===== config.mk =====
export PLATFORM = ihp-sg13g2
export DESIGN_NAME = if_fetch_unit
export DESIGN_NICKNAME = d
export VERILOG_FILES = /design/src/rtl/if_fetch_unit.sv
export SDC_FILE = /design/constraint.sdc
export NUM_CORES = 1
export LEC_CHECK = 0
export ABC_AREA = 1
export BUFFER_PORTS_ARGS = -buffer_cell sg13g2_buf_2
export CAP_MARGIN = 5
export CORE_MARGIN = 20
export CORE_UTILIZATION = 55
export CTS_BUF_LIST = sg13g2_buf_4
export CTS_CLUSTER_SIZE = 4
export DETAILED_ROUTE_END_ITERATION = 10
export GPL_ROUTABILITY_DRIVEN = 0
export PLACE_DENSITY = 0.83
export SYNTH_ARGS = -nofsm -noshare
export SYNTH_HDL_FRONTEND = slang
export SYNTH_SLANG_ARGS = --single-unit

===== constraint.sdc =====
create_clock -name clk_i -period 2.55 [get_ports clk_i]
set_clock_uncertainty 0.2 [all_clocks]
set_input_delay 0 -clock clk_i [delete_from_list [all_inputs] [get_ports clk_i]]
set_output_delay 0 -clock clk_i [all_outputs]
set_load 0.02 [all_outputs]

===== src/rtl/if_fetch_unit.sv =====
// -----------------------------------------------------------------------------
// if_fetch_unit
//
// Instruction-fetch stage feeding the IF/ID pipeline register. Owns the
// program counter, runs a request/acknowledge handshake with a
// variable-latency instruction memory, presents each fetched word with its
// PC+4, and discards any in-flight fetch made stale by an ID-stage redirect.
//
// Ports
//   clk_i            clock, rising edge
//   rst_i            asynchronous active-low reset
//   start_i          fetch enable; no new request is issued while low
//   hd_i             hazard stall from ID; holds the presented instruction
//   stall_i          global pipeline stall; freezes PC and presented outputs
//   redirect_i       branch taken / jump from ID
//   redirect_addr_i  redirect target (bits [1:0] ignored)
//   imem_req_o       instruction-memory request (high in FETCH and DISCARD)
//   imem_addr_o      address of the outstanding request
//   imem_ack_i       one-cycle response pulse
//   imem_data_i      returned instruction word, valid with imem_ack_i
//   instr_o          instruction to IF/ID
//   addr_o           PC+4 of instr_o
//   fetch_stall_o    high while no valid instruction is presented
// -----------------------------------------------------------------------------
module if_fetch_unit #(
    parameter logic [31:0] RESET_PC = 32'h0000_0000
) (
    input  logic        clk_i,
    input  logic        rst_i,
    input  logic        start_i,
    input  logic        hd_i,
    input  logic        stall_i,
    input  logic        redirect_i,
    input  logic [31:0] redirect_addr_i,
    output logic        imem_req_o,
    output logic [31:0] imem_addr_o,
    input  logic        imem_ack_i,
    input  logic [31:0] imem_data_i,
    output logic [31:0] instr_o,
    output logic [31:0] addr_o,
    output logic        fetch_stall_o
);

    typedef enum logic [1:0] {
        S_IDLE,
        S_FETCH,
        S_DISCARD,
        S_READY
    } state_t;

    // The low PC bits are forced to zero even if the parameter is misaligned.
    localparam logic [31:0] RESET_PC_ALIGNED = {RESET_PC[31:2], 2'b00};

    state_t      r_state;
    logic [31:0] r_pc;
    logic [31:0] r_req_addr;
    logic        r_req;
    logic [31:0] r_instr;
    logic [31:0] r_addr;
    logic        r_fetch_stall;

    logic [31:0] w_target;
    logic [31:0] w_pc_plus4;
    logic [31:0] w_pc_redir;

    assign w_target   = {redirect_addr_i[31:2], 2'b00};
    assign w_pc_plus4 = r_pc + 32'd4;          // wraps naturally at 2^32
    assign w_pc_redir = redirect_i ? w_target : r_pc;

    assign imem_req_o    = r_req;
    assign imem_addr_o   = r_req_addr;
    assign instr_o       = r_instr;
    assign addr_o        = r_addr;
    assign fetch_stall_o = r_fetch_stall;

    // NOTE: every state register, including the presented instruction and
    // address, is reset because they drive module outputs with defined reset
    // values; there is no memory array here that could skip reset.
    always_ff @(posedge clk_i or negedge rst_i) begin
        if (!rst_i) begin
            r_state       <= S_IDLE;
            r_pc          <= RESET_PC_ALIGNED;
            r_req_addr    <= RESET_PC_ALIGNED;
            r_req         <= 1'b0;
            r_instr       <= 32'h0;
            r_addr        <= 32'h0;
            r_fetch_stall <= 1'b1;
        end else begin
            // NOTE: non-blocking assignments throughout, so every branch below
            // reads the pre-edge values of r_pc / r_state regardless of order.
            case (r_state)
                S_IDLE: begin
                    // A redirect while idle still retargets the next fetch.
                    r_pc <= w_pc_redir;
                    if (start_i) begin
                        r_state    <= S_FETCH;
                        r_req      <= 1'b1;
                        r_req_addr <= w_pc_redir;
                    end
                end

                S_FETCH: begin
                    if (imem_ack_i) begin
                        if (redirect_i) begin
                            // Returned word is on the wrong path: drop it and
                            // issue the target on the next cycle.
                            r_pc       <= w_target;
                            r_req_addr <= w_target;
                        end else begin
                            r_instr       <= imem_data_i;
                            r_addr        <= w_pc_plus4;
                            r_req         <= 1'b0;
                            r_fetch_stall <= 1'b0;
                            r_state       <= S_READY;
                        end
                    end else if (redirect_i) begin
                        // The old request must stay up with its old address
                        // until memory answers it.
                        r_pc    <= w_target;
                        r_state <= S_DISCARD;
                    end
                end

                S_DISCARD: begin
                    r_pc <= w_pc_redir;
                    if (imem_ack_i) begin
                        r_req_addr <= w_pc_redir;
                        r_state    <= S_FETCH;
                    end
                end

                S_READY: begin
                    if (stall_i) begin
                        // Frozen pipeline: ID re-asserts any redirect later.
                        r_state <= S_READY;
                    end else if (redirect_i) begin
                        r_pc          <= w_target;
                        r_req         <= 1'b1;
                        r_req_addr    <= w_target;
                        r_fetch_stall <= 1'b1;
                        r_state       <= S_FETCH;
                    end else if (hd_i) begin
                        r_state <= S_READY;
                    end else begin
                        r_pc          <= w_pc_plus4;
                        r_fetch_stall <= 1'b1;
                        if (start_i) begin
                            r_req      <= 1'b1;
                            r_req_addr <= w_pc_plus4;
                            r_state    <= S_FETCH;
                        end else begin
                            r_state <= S_IDLE;
                        end
                    end
                end

                default: begin
                    r_state       <= S_IDLE;
                    r_req         <= 1'b0;
                    r_fetch_stall <= 1'b1;
                end
            endcase
        end
    end

`ifndef SYNTHESIS
    // Request line must track the states that own an outstanding request.
    a_req_state : assert property (@(posedge clk_i) disable iff (!rst_i)
        imem_req_o == (r_state == S_FETCH || r_state == S_DISCARD));

    // Valid instruction is presented exactly in READY.
    a_stall_state : assert property (@(posedge clk_i) disable iff (!rst_i)
        fetch_stall_o == (r_state != S_READY));

    a_pc_aligned : assert property (@(posedge clk_i) disable iff (!rst_i)
        r_pc[1:0] == 2'b00);
`endif

endmodule


===== ihp-sg13g2_excerpts/config.mk =====
# Excerpt of ihp-sg13g2/config.mk
# A value set with ?= is a default, which the design's own settings replace.
export DONT_USE_CELLS += \
sg13g2_lgcp_1 \
sg13g2_sighold \
sg13g2_slgcp_1 \
sg13g2_dfrbp_2
export IO_PLACER_V ?= Metal2
export IO_PLACER_H ?= Metal3
export MIN_ROUTING_LAYER    ?= Metal2
export MAX_ROUTING_LAYER    ?= Metal5

===== ihp-sg13g2_excerpts/tech.lef =====
# Excerpt of ihp-sg13g2/lef/sg13g2_tech.lef
LAYER Metal1
  TYPE ROUTING ;
  DIRECTION HORIZONTAL ;
  PITCH 0.42 ;
  WIDTH 0.16 ;
END Metal1
LAYER Metal2
  TYPE ROUTING ;
  DIRECTION VERTICAL ;
  PITCH 0.48 ;
  WIDTH 0.20 ;
END Metal2
LAYER Metal3
  TYPE ROUTING ;
  DIRECTION HORIZONTAL ;
  PITCH 0.42 ;
  WIDTH 0.20 ;
END Metal3
LAYER Metal4
  TYPE ROUTING ;
  DIRECTION VERTICAL ;
  PITCH 0.48 ;
  WIDTH 0.20 ;
END Metal4
LAYER Metal5
  TYPE ROUTING ;
  DIRECTION HORIZONTAL ;
  PITCH 0.42 ;
  WIDTH 0.20 ;
END Metal5
# Excerpt of ihp-sg13g2/lef/sg13g2_stdcell.lef
SITE CoreSite
  CLASS CORE ;
  SIZE 0.48 BY 3.78 ;
END CoreSite

===== ihp-sg13g2_excerpts/setRC.tcl =====
# Excerpt of ihp-sg13g2/setRC.tcl
# Resistance in kohm and capacitance in pF, per um of wire. Final timing uses extracted values instead.
set_layer_rc -layer Metal2 -resistance 2.53519E-03 -capacitance 1.69121E-04
set_layer_rc -layer Metal3 -resistance 1.54329E-03 -capacitance 1.82832E-04
set_layer_rc -layer Metal4 -resistance 6.31424E-04 -capacitance 1.66454E-04
set_layer_rc -layer Metal5 -resistance 6.84051E-04 -capacitance 8.57431E-05
set_wire_rc -signal -resistance 2.07259E-03 -capacitance 1.73072E-04
set_wire_rc -clock -resistance 2.48603E-03 -capacitance 1.44812E-04

===== ihp-sg13g2_excerpts/cells.lib =====
/* Excerpt of the cell library that the flow read, with its values unchanged. Cells: for some kinds
   of gate, the type with the most total area after synthesis of run 1. Some cells of the worst
   setup path after synthesis of run 1 are included. Delay tables are given for some arcs of that
   path, cut to the rows and columns near its slews and loads. Further tables are examples, with
   their first few index points only. Other cells, attributes and tables are omitted. */
/* ihp-sg13g2/lib/sg13g2_stdcell_typ_1p20V_25C.lib */
library (sg13g2_stdcell_typ_1p20V_25C) {
  delay_model : table_lookup;
  capacitive_load_unit (1,pf);
  leakage_power_unit : "1pW";
  time_unit : "1ns";
  voltage_unit : "1V";
  input_threshold_pct_fall : 50;
  input_threshold_pct_rise : 50;
  nom_temperature : 25;
  nom_voltage : 1.2;
  output_threshold_pct_fall : 50;
  output_threshold_pct_rise : 50;
  slew_lower_threshold_pct_fall : 20;
  slew_lower_threshold_pct_rise : 20;
  slew_upper_threshold_pct_fall : 80;
  slew_upper_threshold_pct_rise : 80;
  operating_conditions (sg13g2_stdcell_typ_1p20V_25C) {
    process : 1;
    temperature : 25;
    voltage : 1.2;
  }
  power_lut_template (POWER_7x7ds1) {
    variable_1 : input_transition_time;
    variable_2 : total_output_net_capacitance;
  }
  lu_table_template (TIMING_DELAY_7x7ds1) {
    variable_1 : input_net_transition;
    variable_2 : total_output_net_capacitance;
  }
  power_lut_template (passive_POWER_7x1ds1) {
    variable_1 : input_transition_time;
  }
  cell (sg13g2_a22oi_1) {
    area : 10.8486;
    cell_leakage_power : 138.865;
    pin (Y) {
      direction : "output";
      function : "!((A1*A2)+(B1*B2))";
      max_capacitance : 0.3;
    }
    pin (A1) {
      direction : "input";
      capacitance : 0.00310361;
    }
    pin (A2) {
      direction : "input";
      capacitance : 0.00309569;
    }
    pin (B1) {
      direction : "input";
      capacitance : 0.00303787;
    }
    pin (B2) {
      direction : "input";
      capacitance : 0.00301539;
    }
  }
  cell (sg13g2_dfrbpq_1) {
    area : 48.9888;
    cell_leakage_power : 510.516;
    pin (Q) {
      direction : "output";
      function : "IQ";
      max_capacitance : 0.3;
      timing () {
        related_pin : "CLK";
        timing_sense : non_unate;
        timing_type : rising_edge;
        cell_rise (TIMING_DELAY_7x7ds1) {
          index_1 ("0.0186, 0.0966, 0.174");
          index_2 ("0.001, 0.0234, 0.039");
          values ( \
            "0.156312, 0.221556, 0.264872", \
            "0.193883, 0.259702, 0.303134", \
            "0.219552, 0.28525, 0.328671" \
          );
        }
      }
    }
    pin (CLK) {
      direction : "input";
      capacitance : 0.00276968;
      internal_power () {
        rise_power (passive_POWER_7x1ds1) {
          index_1 ("0.0186, 0.0966, 0.174");
          values ( \
            "0.0110468, 0.0106605, 0.0106869" \
          );
        }
      }
    }
    pin (D) {
      direction : "input";
      capacitance : 0.00141962;
    }
    pin (RESET_B) {
      direction : "input";
      capacitance : 0.00508666;
    }
    ff (IQ,IQN) {
      clear : "RESET_B'";
      clocked_on : "CLK";
      next_state : "D";
    }
  }
  cell (sg13g2_inv_1) {
    area : 5.4432;
    cell_leakage_power : 63.0032;
    pin (Y) {
      direction : "output";
      function : "!(A)";
      max_capacitance : 0.3;
    }
    pin (A) {
      direction : "input";
      capacitance : 0.00286745;
    }
  }
  cell (sg13g2_mux2_1) {
    area : 18.144;
    cell_leakage_power : 246.339;
    pin (X) {
      direction : "output";
      function : "(!S*A0)+(S*A1)";
      max_capacitance : 0.3;
      internal_power () {
        related_pin : "S";
        rise_power (POWER_7x7ds1) {
          index_1 ("0.0186, 0.0966");
          index_2 ("0.001, 0.0234");
          values ( \
            "0.00907677, 0.00945737", \
            "0.00898543, 0.00934673" \
          );
        }
      }
    }
    pin (A0) {
      direction : "input";
      capacitance : 0.00278055;
    }
    pin (A1) {
      direction : "input";
      capacitance : 0.00288461;
    }
    pin (S) {
      direction : "input";
      capacitance : 0.00505031;
    }
  }
  cell (sg13g2_nand2_2) {
    area : 10.8864;
    pin (Y) {
      direction : "output";
      function : "!(A*B)";
      max_capacitance : 0.6;
      timing () {
        related_pin : "A";
        timing_sense : negative_unate;
        timing_type : combinational;
        cell_fall (TIMING_DELAY_7x7ds1) {
          index_1 ("0.0186, 0.0966");
          index_2 ("0.001, 0.0468");
          values ( \
            "0.027759, 0.128487", \
            "0.0486642, 0.169885" \
          );
        }
      }
    }
    pin (A) {
      direction : "input";
      capacitance : 0.00559162;
    }
    pin (B) {
      direction : "input";
      capacitance : 0.00571313;
    }
  }
  cell (sg13g2_nor2b_1) {
    area : 9.072;
    pin (Y) {
      direction : "output";
      function : "!(A+!B_N)";
      max_capacitance : 0.3;
      timing () {
        related_pin : "A";
        timing_sense : negative_unate;
        timing_type : combinational;
        cell_fall (TIMING_DELAY_7x7ds1) {
          index_1 ("0.0186, 0.0966, 0.174");
          index_2 ("0.001, 0.0234, 0.039");
          values ( \
            "0.0218649, 0.0737125, 0.108211", \
            "0.0430792, 0.119788, 0.157283", \
            "0.0544813, 0.15415, 0.198173" \
          );
        }
      }
    }
    pin (A) {
      direction : "input";
      capacitance : 0.00292348;
    }
    pin (B_N) {
      direction : "input";
      capacitance : 0.00226593;
    }
  }
  cell (sg13g2_nor2b_2) {
    area : 12.7008;
    pin (Y) {
      direction : "output";
      function : "!(A+!B_N)";
      max_capacitance : 0.6;
      timing () {
        related_pin : "A";
        timing_sense : negative_unate;
        timing_type : combinational;
        cell_rise (TIMING_DELAY_7x7ds1) {
          index_1 ("0.0186, 0.0966, 0.174");
          index_2 ("0.001, 0.0468, 0.078");
          values ( \
            "0.0307219, 0.166918, 0.257092", \
            "0.0513053, 0.202243, 0.292557", \
            "0.0617032, 0.235822, 0.327424" \
          );
        }
      }
    }
    pin (A) {
      direction : "input";
      capacitance : 0.00567165;
    }
    pin (B_N) {
      direction : "input";
      capacitance : 0.00268047;
    }
  }
  cell (sg13g2_nor3_2) {
    area : 16.3296;
    pin (Y) {
      direction : "output";
      function : "!(A+B+C)";
      max_capacitance : 0.6;
      timing () {
        related_pin : "C";
        timing_sense : negative_unate;
        timing_type : combinational;
        cell_rise (TIMING_DELAY_7x7ds1) {
          index_1 ("0.0186, 0.0966, 0.174, 0.3294");
          index_2 ("0.001, 0.0468");
          values ( \
            "0.0462979, 0.253526", \
            "0.0695274, 0.282839", \
            "0.0837911, 0.313448", \
            "0.103388, 0.372808" \
          );
        }
      }
    }
    pin (A) {
      direction : "input";
      capacitance : 0.00575969;
    }
    pin (B) {
      direction : "input";
      capacitance : 0.0057518;
    }
    pin (C) {
      direction : "input";
      capacitance : 0.00557185;
    }
  }
}

# Word level (Yosys, flattened, before mapping)
# Cells that the tools add are included.
[totals]
in_bits = 71
reg_bits = 132
[classes]
eq_ne = 13
bitwise_logic = 1
n_reduce_logical = 10
add_sub_neg = 1
muxes = 35
[ops]
columns = ["operator", "n"]
rows = [
  ["$mux W32", 12],
  ["$pmux W32 S4", 1],
  ["$pmux W32 S2", 1],
  ["$add A32 B3 Y32 const B", 1],
  ["$mux W2", 8],
  ["$ne A2 B2 Y1 const B", 6],
  ["$ne A3 B3 Y1 const B", 4],
  ["$mux W1", 10],
  ["$reduce_and A5 Y1", 2],
  ["$pmux W2 S4", 1],
  ["$reduce_and A7 Y1", 1],
  ["$eq A2 B2 Y1 const B", 2],
  ["$reduce_and A4 Y1", 1],
  ["$pmux W1 S3", 1],
  ["$reduce_and A3 Y1", 1],
  ["$reduce_bool A3 Y1", 1],
  ["$reduce_or A3 Y1", 1],
  ["$eq A2 B1 Y1 const B", 1],
  ["$logic_not A2 Y1", 1],
  ["$pmux W1 S2", 1],
  ["$reduce_and A2 Y1", 1],
  ["$reduce_bool A2 Y1", 1],
  ["$not A1 Y1", 1],
]

# Depth between registers and ports, before layout
# Gate-level depths: netlist of run 1.
[depth]
depth_word = 6
depth_mapped = 14

# Worst setup path after synthesis of run 1
# Ideal clock, no wire load.
[synth_path]
path_kind = "flip-flop to flip-flop"
startpoint = "register r_pc[2]"
endpoint = "register r_req_addr[30] (netlist: imem_addr_o[30])"
setup_ns = 0.118
path_stages_with_launch = 15
period_less_slack_ns = 2.196
path_slack_ns = 0.354
arrival_ns = 1.878
path_cell_list = "dfrbpq_1 nand2_2 nor3_2 nand4_1 nor3_2 nand3_1 nor3_2 nand3_1 nor3_2 nand3_1 nand2_2 nand3_1 nand2_2 nor2b_1 nor2b_2"
[synth_via]
elab_chain_cells = 6
[synth_rtl]
columns = ["item", "line_no", "source"]
rows = [
  ["start, declared", "55", "logic [31:0] r_pc;"],
  ["start signal, assigned", "94", "r_pc <= w_pc_redir;"],
  ["start signal, assigned", "107", "r_pc <= w_target;"],
  ["start signal, assigned", "119", "r_pc <= w_target;"],
  ["$add A32 B3 Y32", "67", "assign w_pc_plus4 = r_pc + 32'd4;"],
  ["$mux W32", "147", "if (start_i) begin"],
  ["$mux W32", "142", "end else if (hd_i) begin"],
  ["$mux W32", "136", "end else if (redirect_i) begin"],
  ["$mux W32", "133", "if (stall_i) begin"],
  ["$pmux W32 S4", "91", "case (r_state)"],
  ["end signal, assigned", "98", "r_req_addr <= w_pc_redir;"],
  ["end signal, assigned", "139", "r_req_addr <= w_target;"],
  ["end signal, assigned", "149", "r_req_addr <= w_pc_plus4;"],
  ["end, declared", "56", "logic [31:0] r_req_addr;"],
]
# No other way between the ends. The select of a mux whose other input is x is not followed.
# A chain may end at the register's enable or synchronous reset.

# Worst setup path in the final report of run 1
[layout_path]
startpoint = "register r_pc[3]"
endpoint = "register r_pc[29]"
[layout_via]
elab_chain_cells = 5
[layout_rtl]
columns = ["item", "line_no"]
rows = [
  ["$add A32 B3 Y32", "67"],
  ["$mux W32", "142"],
  ["$mux W32", "136"],
  ["$mux W32", "133"],
  ["$pmux W32 S2", "91"],
]
# No other way between the ends. The select of a mux whose other input is x is not followed.

# Use of the excerpt's cells after synthesis of run 1
[synth_cell_usage]
columns = ["cell", "n", "total_area_um2"]
rows = [
  ["dfrbpq_1", 132, 6466.5],
  ["mux2_1", 56, 1016.1],
  ["a22oi_1", 66, 716.0],
  ["inv_1", 96, 522.5],
  ["nor2b_1", 17, 154.2],
  ["nor3_2", 4, 65.3],
  ["nand2_2", 5, 54.4],
  ["nor2b_2", 2, 25.4],
  ["other types (19)", 322, 3039.1],
  ["all cells", 700, 12059.6],
]

# Cell delays on the worst setup path before layout of run 1
# Ideal clock, no wire load.
[synth_path_start]
path_kind = "flip-flop to flip-flop"
launch_clk_at_ns = 0.0000
[synth_arcs]
columns = ["cell", "pins", "edge_in_out", "input_transition_ns", "output_load_pF", "cell_delay_ns", "t_out_ns"]
rows = [
  ["dfrbpq_1", "CLK to Q", "rise to rise", 0.0000, 0.0208, 0.2048, 0.2048],
  ["nand2_2", "A to Y", "rise to fall", 0.0930, 0.0136, 0.0808, 0.2857],
  ["nor3_2", "C to Y", "fall to rise", 0.0640, 0.0136, 0.1176, 0.4032],
  ["nand4_1", "A to Y", "rise to fall", 0.1252, 0.0156, 0.2146, 0.6178],
  ["nor3_2", "C to Y", "fall to rise", 0.2105, 0.0140, 0.1560, 0.7739],
  ["nand3_1", "A to Y", "rise to fall", 0.1471, 0.0162, 0.1883, 0.9622],
  ["nor3_2", "C to Y", "fall to rise", 0.1683, 0.0140, 0.1477, 1.1099],
  ["nand3_1", "A to Y", "rise to fall", 0.1416, 0.0133, 0.1659, 1.2758],
  ["nor3_2", "C to Y", "fall to rise", 0.1463, 0.0228, 0.1853, 1.4611],
  ["nand3_1", "A to Y", "rise to fall", 0.1888, 0.0113, 0.1661, 1.6272],
  ["nand2_2", "A to Y", "fall to rise", 0.1396, 0.0058, 0.0549, 1.6821],
  ["nand3_1", "A to Y", "rise to fall", 0.0442, 0.0055, 0.0804, 1.7625],
  ["nand2_2", "A to Y", "fall to rise", 0.0734, 0.0060, 0.0426, 1.8051],
  ["nor2b_1", "A to Y", "rise to fall", 0.0332, 0.0055, 0.0372, 1.8423],
  ["nor2b_2", "A to Y", "fall to rise", 0.0327, 0.0014, 0.0357, 1.8780],
]
[synth_capture]
arrival_ns = 1.8780
required_ns = 2.2321
path_slack_ns = 0.3541

==> results of run 1 <==
[layout make-up]
class                      instances  area, um2
clock buffer                      49        711
clock inverter                     4       21.8
fill                             820       4830
inverter                          96        524
multi-input combinational        427       4680
sequential                       132       6470
timing repair buffer             367       4000
[metal layers]
metal   track usage (%)  part of all wire [%]  vias to the layer above
Metal5                0                  0.11                        -
Metal4            0.603                   7.6                        4
Metal3             16.1                    38                      357
Metal2             33.2                    54                     3287
Metal1                -                     -                     3286
[stage by stage]
step	util, %	cells	setup slack [ns]	hold slack, ns
after floorplan	-	700	0.354	-0.103
after global placement	64.9	903	0.162	-0.00878
after detailed placement	64.9	903	0.0490	-0.00741
after CTS	76.6	1064	0.0353	0.00677
after global routing	77.2	1075	-0.0893	0.00861
final	77.2	1075	0.0676	0.0408
[cells in the mapped netlist]
master / n
nor2_1: 33
inv_1: 96
dfrbpq_1: 132
buf_8: 2
xor2_1: 1
nor3_1: 4
nand3_1: 12
nand2_1: 58
dlygate4sd2_1: 1
buf_4: 5
nor2b_2: 2
o21ai_1: 53
a221oi_1: 27
mux2_1: 56
a21oi_1: 47
buf_1: 37
a21o_1: 10
nand3b_1: 2
nor4_1: 3
and2_1: 1
nor3_2: 4
nand2_2: 5
a22oi_1: 66
nand4_1: 3
nor2b_1: 17
nand2b_1: 8
xnor2_1: 15
[state kept, by name, indices dropped and copies added (netlist names)]
| name | flops |
|---|---|
| addr_o | 32 |
| fetch_stall_o | 1 |
| imem_addr_o | 32 |
| imem_req_o | 1 |
| instr_o | 32 |
| r_pc | 32 |
| r_state | 2 |
[final timing paths]
path | end | slack (ns) | depth (start not counted)
worst min-delay path | imem_addr_o[21]$_DFFE_PN0P_ | 0.04 | 4
min in group asynchronous | addr_o[29]$_DFFE_PN0P_ | 0.14 | 3
worst min register to register | imem_addr_o[22]$_DFFE_PN0P_ | 0.10 | 2
worst max register to register | r_pc[29]$_DFFE_PN0P_ | 0.07 | 15
worst max-delay path | r_pc[29]$_DFFE_PN0P_ | 0.07 | 15
max in group asynchronous | instr_o[7]$_DFFE_PN0P_ | 1.31 | 5
[worst max-delay path, delay by kind of cell (launching register included)]
kind            cells  cell delay [ns]
compound gates      1             0.09
buf+inv             2             0.22
flops               1             0.22
simple gates       12             1.65
[cell families (layout without fill, tap and decap cells)]
kind of cell              count (synthesis)  after routing
AOI/OAI and AO/OA                       203            203
xor gates and xnor gates                 16             16
buffers and inverters                   141            516
DFF                                     132            132
muxes                                    56             56
and+or+nand+nor                         152            152
[repair_timing]
action	CTS	global route
setup buffers	0	10
gates resized for setup	0	5
hold endpoints to repair	130	1
hold buffers	108	1
setup endpoints to repair	0	20
[power by group through the flow]
stage	Combinational, uW	Sequential (uW)	Clock, uW
after floorplan	1700	4910	0
after global placement	3190	4540	0
after detailed placement	3240	4580	0
after CTS	3460	4550	1260
after global routing	3880	4650	1400
final	3590	4580	1290
==> results.json, run 1 <==
{
  "outcome": "complete, but fails checks",
  "violations": "fanout limit",
  "cts_tree": "built",
  "muxShareOfSynthArea_pct": 8.43,
  "clock_latency_ns": 0.39,
  "yosys.area.top_type": "dfrbpq_1",
  "max_freq_mhz": 403,
  "reg2reg_from": "r_pc[3]$_DFFE_PN0P_",
  "yosys.area_share.simple_pct": 10.6,
  "grt_pass1_wl_mm": 48.5,
  "synthDistinctLibCells": 27,
  "finish.instance_area_um2": 16400,
  "comb_power_share_pct": 37.9,
  "n_antenna_cell": 0,
  "wl_metal3_mm": 12.4,
  "synth-compound-area-share_pct": 17.8,
  "switchingPower_uw": 3070,
  "initial_core_util_pct": 56.8,
  "first_global_vias": 6749,
  "drt-total-wl_mm": 32.5,
  "htreeDepth": 5,
  "tns_ns": 0,
  "coreArea_um2": 21200,
  "hpwl_mm": 20.5,
  "final_hold_viol_count": 0,
  "final_cell_mix": "168 x buf_2, 130 x dfrbpq_1, 109 x dlygate4sd3_1",
  "clk_pin_slew_worst_paths_ns": 0.05,
  "static-leakage-power_uw": 0.449,
  "yosysTopAreaCellShare_pct": 53.6,
  "pwr-share-seq_pct": 48.4,
  "drc": 0,
  "intPower_uw": 6400,
  "p_per_area_nw_per_um2": 577,
  "fin_nets": 1144,
  "switching_share_pct": 32.4,
  "cp-start-kind": "register",
  "critPathMaxStageDelay_ns": 0.22,
  "die_area_um2": 35400,
  "final_common_cell": "buf_2",
  "end_kind": "register",
  "drt_pass1_iterations": 5,
  "portBuffers": 166,
  "drtIter0Drc": 600,
  "synth_xor_area_share_pct": 1.93,
  "setup_viol": 0,
  "synth_area_um2": 12100,
  "wl_per_cell_um": 30.3,
  "clock-root-buffer": "buf_4",
  "drv_cap": 0,
  "antenna_found_initial": 0,
  "dr_total_vias": 6934,
  "grt_max_degree": 17,
  "dr_wl_metal4_mm": 2.47,
  "ys_ff_latch": 132,
  "crit_required_ns": 2.62,
  "synthTopCellsByArea": "dfrbpq_1 54%, mux2_1 8.4%, a22oi_1 5.9%",
  "seq_area_frac_synth_pct": 53.6,
  "synth_area_per_cell_um2": 17.2,
  "synth_comb_area_leader": "compound AO/OA/AOI/OAI gates",
  "total_power_uw": 9470,
  "io_pins": 169,
  "irDropWorstVdd_mv": 9.50,
  "hp-start": "redirect_addr_i[21]",
  "clockBufferDepth": 3,
  "overflow": 0,
  "hp-class": "in2reg",
  "power.share.clock_pct": 13.7,
  "layout_worst_path_cycle_share_pct": 97.3,
  "drt-metal2-wl_mm": 17.6,
  "nWellTaps": 0,
  "worstMarginPinSlew_ns": 0.367,
  "fp-row-count": 38,
  "syn2layout_area_growth_pct": 36.0,
  "drv_fanout": 1,
  "crit_type": "reg2reg",
  "slew_viol_final": 0,
  "critical_path.slowest_cell": "dfrbpq_2",
  "grt_use_total_pct": 11.9,
  "cts.sinks": 132,
  "crit_start": "r_pc[3]$_DFFE_PN0P_",
  "die_w_um": 188,
  "cp_max_fo": 7,
  "drive_above_1_share_pct": 22.0,
  "slew_headroom_pct": 85.4,
  "vias_per_cell": 6.45,
  "layout_min_cycle_time_ns": 2.48,
  "cts_buffers": 49,
  "arrival_ns": 2.55,
  "dpl-instance-area_um2": 13800,
  "synthCells": 700,
  "die_h_um": 188,
  "crit_chain": "nand2_2 -> nor3_2 -> nand4_1 -> nor3_2 -> nand3_1 -> buf_4 -> nor3_2 -> nand3_1 -> nor3_2 -> buf_8 -> nand3_1 -> nand3_1 -> o21ai_1 -> nor2b_1 -> nor2_1",
  "ys_warn_count": 1,
  "antenna_left": 0,
  "syn_nets": 771
}
(Power assumes the default switching activity.)
==> inputs of run 2 (changes only) <==
--- a/config.mk
+++ b/config.mk
@@ -8,13 +8,15 @@
 export ABC_AREA = 1
 export BUFFER_PORTS_ARGS = -buffer_cell sg13g2_buf_2
 export CAP_MARGIN = 5
+export CELL_PAD_IN_SITES_DETAIL_PLACEMENT = 0
+export CELL_PAD_IN_SITES_GLOBAL_PLACEMENT = 2
 export CORE_MARGIN = 20
-export CORE_UTILIZATION = 55
+export CORE_UTILIZATION = 36
 export CTS_BUF_LIST = sg13g2_buf_4
 export CTS_CLUSTER_SIZE = 4
 export DETAILED_ROUTE_END_ITERATION = 10
 export GPL_ROUTABILITY_DRIVEN = 0
-export PLACE_DENSITY = 0.83
+export PLACE_DENSITY_LB_ADDON = 0.1
 export SYNTH_ARGS = -nofsm -noshare
 export SYNTH_HDL_FRONTEND = slang
 export SYNTH_SLANG_ARGS = --single-unit
==> run 2 against run 1 <==
  * Sequential cell count is the same
  * Clock-buffer cell count is the same
  * Power shrank 0.47%
  * The flow still finishes with violations (fanout limit)
  * Critical endpoint is now imem_addr_o[2]$_DFFE_PN0P_
  * Critical path type unchanged
==> results.json, run 2 (synthesis gave the netlist of run 1 again) <==
{
  "worstMarginPinSlew_ns": 0.271,
  "arrival_ns": 2.47,
  "holdPathEnd": "imem_addr_o[10]$_DFFE_PN0P_",
  "grt_use_total_pct": 8.63,
  "reg2reg_slack_ns": 0.14,
  "coreArea_um2": 32500,
  "drc": 0,
  "cts_tree": "built",
  "crit_top_cell": "dlygate4sd3_1",
  "fp-row-count": 47,
  "pwr-share-seq_pct": 48.6,
  "clk_pin_slew_worst_paths_ns": 0.04,
  "slew_headroom_pct": 89.2,
  "critical_path.slowest_cell": "dlygate4sd3_1",
  "htreeDepth": 5,
  "wl_metal3_mm": 14.7,
  "end_kind": "register",
  "syn2layout_area_growth_pct": 36.9,
  "violations": "fanout limit",
  "drt-metal2-wl_mm": 17.0,
  "drtIter0Drc": 257,
  "cts_buffers": 49,
  "hp-class": "in2reg",
  "die_h_um": 223,
  "n_antenna_cell": 0,
  "hpwl_mm": 23.4,
  "utilization_pct": 50.8,
  "slew_viol_final": 0,
  "crit_required_ns": 2.61,
  "crit_chain": "inv_2 -> nor2_1 -> buf_2 -> buf_2 -> nand2_1 -> nand2_1 -> dlygate4sd3_1 -> a21oi_1 -> dlygate4sd3_1 -> o21ai_1 -> dlygate4sd3_1",
  "vias_per_cell": 5.99,
  "final_cell_mix": "173 x buf_2, 132 x dfrbpq_1, 116 x dlygate4sd3_1",
  "static-leakage-power_uw": 1.11,
  "drv_cap": 0,
  "power.share.clock_pct": 13.5,
  "intPower_uw": 6450,
  "die_w_um": 223,
  "reg2reg_from": "r_state[0]$_DFFE_PN0P_",
  "setup_viol": 0,
  "r2r-end": "imem_addr_o[2]$_DFFE_PN0P_",
  "wl_per_cell_um": 29.9,
  "drv_fanout": 1,
  "clock-root-buffer": "buf_4",
  "dr_wl_metal4_um": 773,
  "nWellTaps": 0,
  "cts.sinks": 132,
  "r2r_cells": 11,
  "p_per_area_nw_per_um2": 571,
  "switchingPower_uw": 2980,
  "antenna_found_initial": 0,
  "hold_depth": 4,
  "max_freq_mhz": 415,
  "portBuffers": 166,
  "cp-start-kind": "register",
  "tns_ns": 0,
  "fin_nets": 1153,
  "crit_type": "reg2reg",
  "drive_above_1_share_pct": 22.0,
  "top_layer": "Metal5",
  "overflow": 0,
  "initial_core_util_pct": 37.1,
  "switching_share_pct": 31.6,
  "outcome": "complete, but fails checks",
  "irDropWorstVdd_mv": 3.95,
  "final_common_cell": "buf_2",
  "hp-start": "redirect_addr_i[10]",
  "comb_power_share_pct": 37.9,
  "n_fill_cell": 1880,
  "dr_total_vias": 6492,
  "layout_min_cycle_time_ns": 2.41,
  "die_area_um2": 49700,
  "rsz0062_at_grt": "no",
  "cp_max_fo": 8,
  "grt_max_degree": 17,
  "final_hold_viol_count": 0,
  "drt_pass1_iterations": 4,
  "grt_pass1_wl_mm": 48.8,
  "clock_latency_ns": 0.39,
  "antenna_left": 0,
  "drt-total-wl_mm": 32.5,
  "first_global_vias": 6970,
  "clockBufferDepth": 3,
  "layout_worst_path_cycle_share_pct": 94.5,
  "critPathMaxStageDelay_ns": 0.39,
  "io_pins": 169
}
## run 2: layout make-up
cell class | count | area (um2) | share of cell area (%)
Clock inverter | 4 | 21.8 | 0.132
Sequential cell | 132 | 6470 | 39.1
Clock buffer | 49 | 711 | 4.31
Timing Repair Buffer | 376 | 4120 | 24.9
Inverter | 96 | 526 | 3.19
Multi-Input combinational cell | 427 | 4670 | 28.3
## run 2: metal layers
layer,vias to the layer above,track usage (%)
Metal1,3311,-
Metal3,132,13.9
Metal2,3047,21.2
Metal5,-,0
Metal4,2,0.178
## run 2: power groups by stage
stage | sequential [uW] | combinational, uW | clock [uW]
floorplan | 4910 | 1700 | 0
global placement | 4570 | 3290 | 0
detailed placement | 4590 | 3310 | 0
CTS | 4580 | 3580 | 1290
global route | 4660 | 3920 | 1410
finish | 4580 | 3570 | 1270
## run 2: timing repair
item	in CTS	in global routing
gates resized for setup	0	6
hold endpoints to repair	119	0
setup buffers	0	7
setup endpoints to repair	0	23
hold buffers	116	0
## run 2: how the worst max path moves through the flow
| stage | startpoint | to | depth (start not counted) |
|---|---|---|---|
| 2_1_floorplan | r_pc[2]$_DFFE_PN0P_ | imem_addr_o[30]$_DFFE_PN0P_ | 14 |
| 3_3_place_gp | r_pc[2]$_DFFE_PN0P_ | r_pc[30]$_DFFE_PN0P_ | 14 |
| 3_5_place_dp | r_pc[2]$_DFFE_PN0P_ | imem_addr_o[30]$_DFFE_PN0P_ | 14 |
| 4_1_cts | r_state[0]$_DFFE_PN0P_ | imem_addr_o[2]$_DFFE_PN0P_ | 11 |
| 5_1_grt | r_pc[2]$_DFFE_PN0P_ | r_pc[31]$_DFFE_PN0P_ | 17 |
| 6_report | r_state[0]$_DFFE_PN0P_ | imem_addr_o[2]$_DFFE_PN0P_ | 11 |
## run 2: through the flow
stage | instances | setup WS (ns) | cell area, um2 | hold WS [ns] | power, uW
final | 1084 | 0.141 | 16500 | 0.0247 | 9420
after global placement | 908 | 0.170 | 13800 | -0.00703 | 7860
after floorplan | 700 | 0.354 | 12100 | -0.103 | 6620
after CTS | 1077 | 0.00760 | 16400 | 0.00144 | 9440
after detailed placement | 908 | 0.0235 | 13800 | -0.00543 | 7900
after global routing | 1084 | 0.00977 | 16500 | 0.00224 | 9990
## run 2: worst max-delay path: cells and delay by family, from the launching register on
kind / cells / cell delay, ns
buffers and inverters: 6 / 1.54
flip-flops: 1 / 0.23
AND/OR/NAND/NOR: 3 / 0.20
AO/OA/AOI/OAI: 2 / 0.11
==> inputs of run 3 (changes only) <==
--- a/config.mk
+++ b/config.mk
@@ -10,13 +10,13 @@
 export CAP_MARGIN = 5
 export CELL_PAD_IN_SITES_DETAIL_PLACEMENT = 0
 export CELL_PAD_IN_SITES_GLOBAL_PLACEMENT = 2
-export CORE_MARGIN = 20
 export CORE_UTILIZATION = 36
 export CTS_BUF_LIST = sg13g2_buf_4
 export CTS_CLUSTER_SIZE = 4
 export DETAILED_ROUTE_END_ITERATION = 10
 export GPL_ROUTABILITY_DRIVEN = 0
 export PLACE_DENSITY_LB_ADDON = 0.1
+export RECOVER_POWER = 100
 export SYNTH_ARGS = -nofsm -noshare
 export SYNTH_HDL_FRONTEND = slang
 export SYNTH_SLANG_ARGS = --single-unit
==> run 3 against run 2 <==
  * The run still ends with fanout limit unresolved
  * Power down 1.7%
  * Sequential power hardly changed
  * Wire length shrank 5.8%
  * Setup slack improved by 0.049 ns
  * Clock-buffer cell count unchanged
  * Sequential share of layout area rose by 0.41 points
  * Core utilization fell by 1.4 points
  * Cell count decreased by 0.18%
  * Register-to-register slack improved by 0.05 ns
  * Fmax is 2.1% higher
  * Critical path type unchanged
==> results.json, run 3 (synthesis gave the netlist of run 1 again) <==
{
  "grt_use_total_pct": 8.53,
  "cp_max_fo": 7,
  "clk_pin_slew_worst_paths_ns": 0.04,
  "arrival_ns": 2.42,
  "static-leakage-power_uw": 1.15,
  "hp-class": "in2reg",
  "overflow": 0,
  "final_hold_viol_count": 0,
  "crit_type": "reg2reg",
  "p_per_area_nw_per_um2": 567,
  "final_cell_mix": "182 x buf_1, 132 x dfrbpq_1, 120 x dlygate4sd3_1",
  "use_metal3_pct": 14.1,
  "syn2layout_area_growth_pct": 35.5,
  "coreArea_um2": 33100,
  "crit_top_cell": "nor3_2",
  "die_area_um2": 47500,
  "drtIter0Drc": 326,
  "setup_viol": 0,
  "critical_path.slowest_cell": "dfrbpq_1",
  "die_w_um": 218,
  "grt_pass1_wl_mm": 46.9,
  "cts_tree": "built",
  "clock-root-buffer": "buf_4",
  "drive_above_1_share_pct": 12.4,
  "grt_max_degree": 17,
  "fp-row-count": 48,
  "htreeDepth": 5,
  "die_h_um": 218,
  "dr_total_vias": 6392,
  "clockBufferDepth": 3,
  "layout_min_cycle_time_ns": 2.36,
  "irDropWorstVdd_mv": 7.88,
  "hpwl_mm": 22.8,
  "io_pins": 169,
  "max_freq_mhz": 424,
  "drv_cap": 0,
  "cts.sinks": 132,
  "slew_viol_final": 0,
  "crit_required_ns": 2.61,
  "layout_worst_path_cycle_share_pct": 92.5,
  "total_power_uw": 9260,
  "violations": "fanout limit",
  "nWellTaps": 0,
  "outcome": "complete, but fails checks",
  "critPathMaxStageDelay_ns": 0.25,
  "drc": 0,
  "grtUsagemetal2_pct": 20.7,
  "drt-total-wl_mm": 30.6,
  "initial_core_util_pct": 36.4,
  "antenna_found_initial": 0,
  "wl_per_cell_um": 28.3,
  "grt.busiest_layer": "Metal2",
  "n_antenna_cell": 0,
  "drt_pass1_iterations": 4,
  "cts_buffers": 49,
  "final_common_cell": "buf_1",
  "drv_fanout": 1,
  "utilization_pct": 49.4,
  "setup_ws_ns": 0.191,
  "antenna_left": 0,
  "cp-start-kind": "register",
  "clock_latency_ns": 0.38,
  "worstMarginPinSlew_ns": 0.292,
  "grt_use_metal4_pct": 0,
  "crit_chain": "nand2_2 -> nor3_2 -> nand4_1 -> buf_2 -> nor3_2 -> nand3_1 -> nor3_2 -> nand3_1 -> nor3_2 -> buf_8 -> inv_1 -> o21ai_1 -> nand3_1 -> nand2_1 -> nor2b_1 -> nor2_1",
  "portBuffers": 166,
  "slew_headroom_pct": 88.4,
  "n_fill_cell": 1984,
  "fin_nets": 1151,
  "vias_per_cell": 5.91,
  "dp_slack_ns": 0.0425,
  "end_kind": "register",
  "first_global_vias": 6781
}
## run 3: cell types whose count changed in the layout (fill, tap and decap cells not counted)
cell           before  now
inv_1              98   99
dlygate4sd3_1     116  120
inv_2               2    1
buf_1              85  182
buf_2             173   71
buf_4              50   49
## run 3: critical path, delay by kind of cell, from the launching register on
kind / cells / cell delay [ns]
and+or+nand+nor: 12 / 1.44
DFF: 1 / 0.25
buffers and inverters: 3 / 0.25
AOI/OAI and AO/OA: 1 / 0.11
## run 3: path summary, 6_finish.rpt
kind | startpoint | end | slack [ns] | cells past startpoint
max | r_pc[2]$_DFFE_PN0P_ | r_pc[28]$_DFFE_PN0P_ | 0.19 | 16
min in group asynchronous | rst_i | imem_addr_o[0]$_DFFE_PN0P_ | 0.17 | 2
max in group asynchronous | rst_i | addr_o[10]$_DFFE_PN0P_ | 1.15 | 5
max reg2reg | r_pc[2]$_DFFE_PN0P_ | r_pc[28]$_DFFE_PN0P_ | 0.19 | 16
min reg2reg | addr_o[0]$_DFFE_PN0P_ | addr_o[0]$_DFFE_PN0P_ | 0.09 | 2
min | redirect_addr_i[22] | imem_addr_o[22]$_DFFE_PN0P_ | 0.03 | 4
## run 3: through the flow
| step | hold WS (ns) | TNS (ns) | cells | instance area [um2] |
|---|---|---|---|---|
| after floorplan | -0.103 | 0 | 700 | 12100 |
| after global placement | -0.00671 | 0 | 903 | 13800 |
| after detailed placement | -0.00634 | 0 | 903 | 13800 |
| after CTS | 0.00165 | 0 | 1076 | 16500 |
| after global routing | 0.0000736 | -0.0886 | 1082 | 16300 |
| final | 0.0315 | 0 | 1082 | 16300 |
## run 3: where the power goes
| part | switching (uW) | internal [uW] |
|---|---|---|
| combinational | 2000 | 1460 |
| clock | 554 | 704 |
| sequential | 350 | 4200 |
## run 3: per-layer routing
layer / wire [um] / up-vias
Metal1: - / 3296
Metal5: 6 / -
Metal2: 15900 / 2988
Metal3: 14100 / 106
Metal4: 562 / 2
## run 3: area by class of cell
type                    instances  area [um2]  share of cell area [%]
flip-flops and latches        132        6470                    39.6
multi-input cells             427        4670                    28.6
repair buffers                374        3950                    24.2
clock buffers                  49         711                    4.35
inverters                      96         524                    3.21
clock inverters                 4        21.8                   0.133
## run 3: what timing repair did
action	CTS	global route
setup buffers	0	6
hold buffers	120	0
endpoints found under the hold margin	142	0
setup endpoints to repair	0	23
resized for setup	0	3
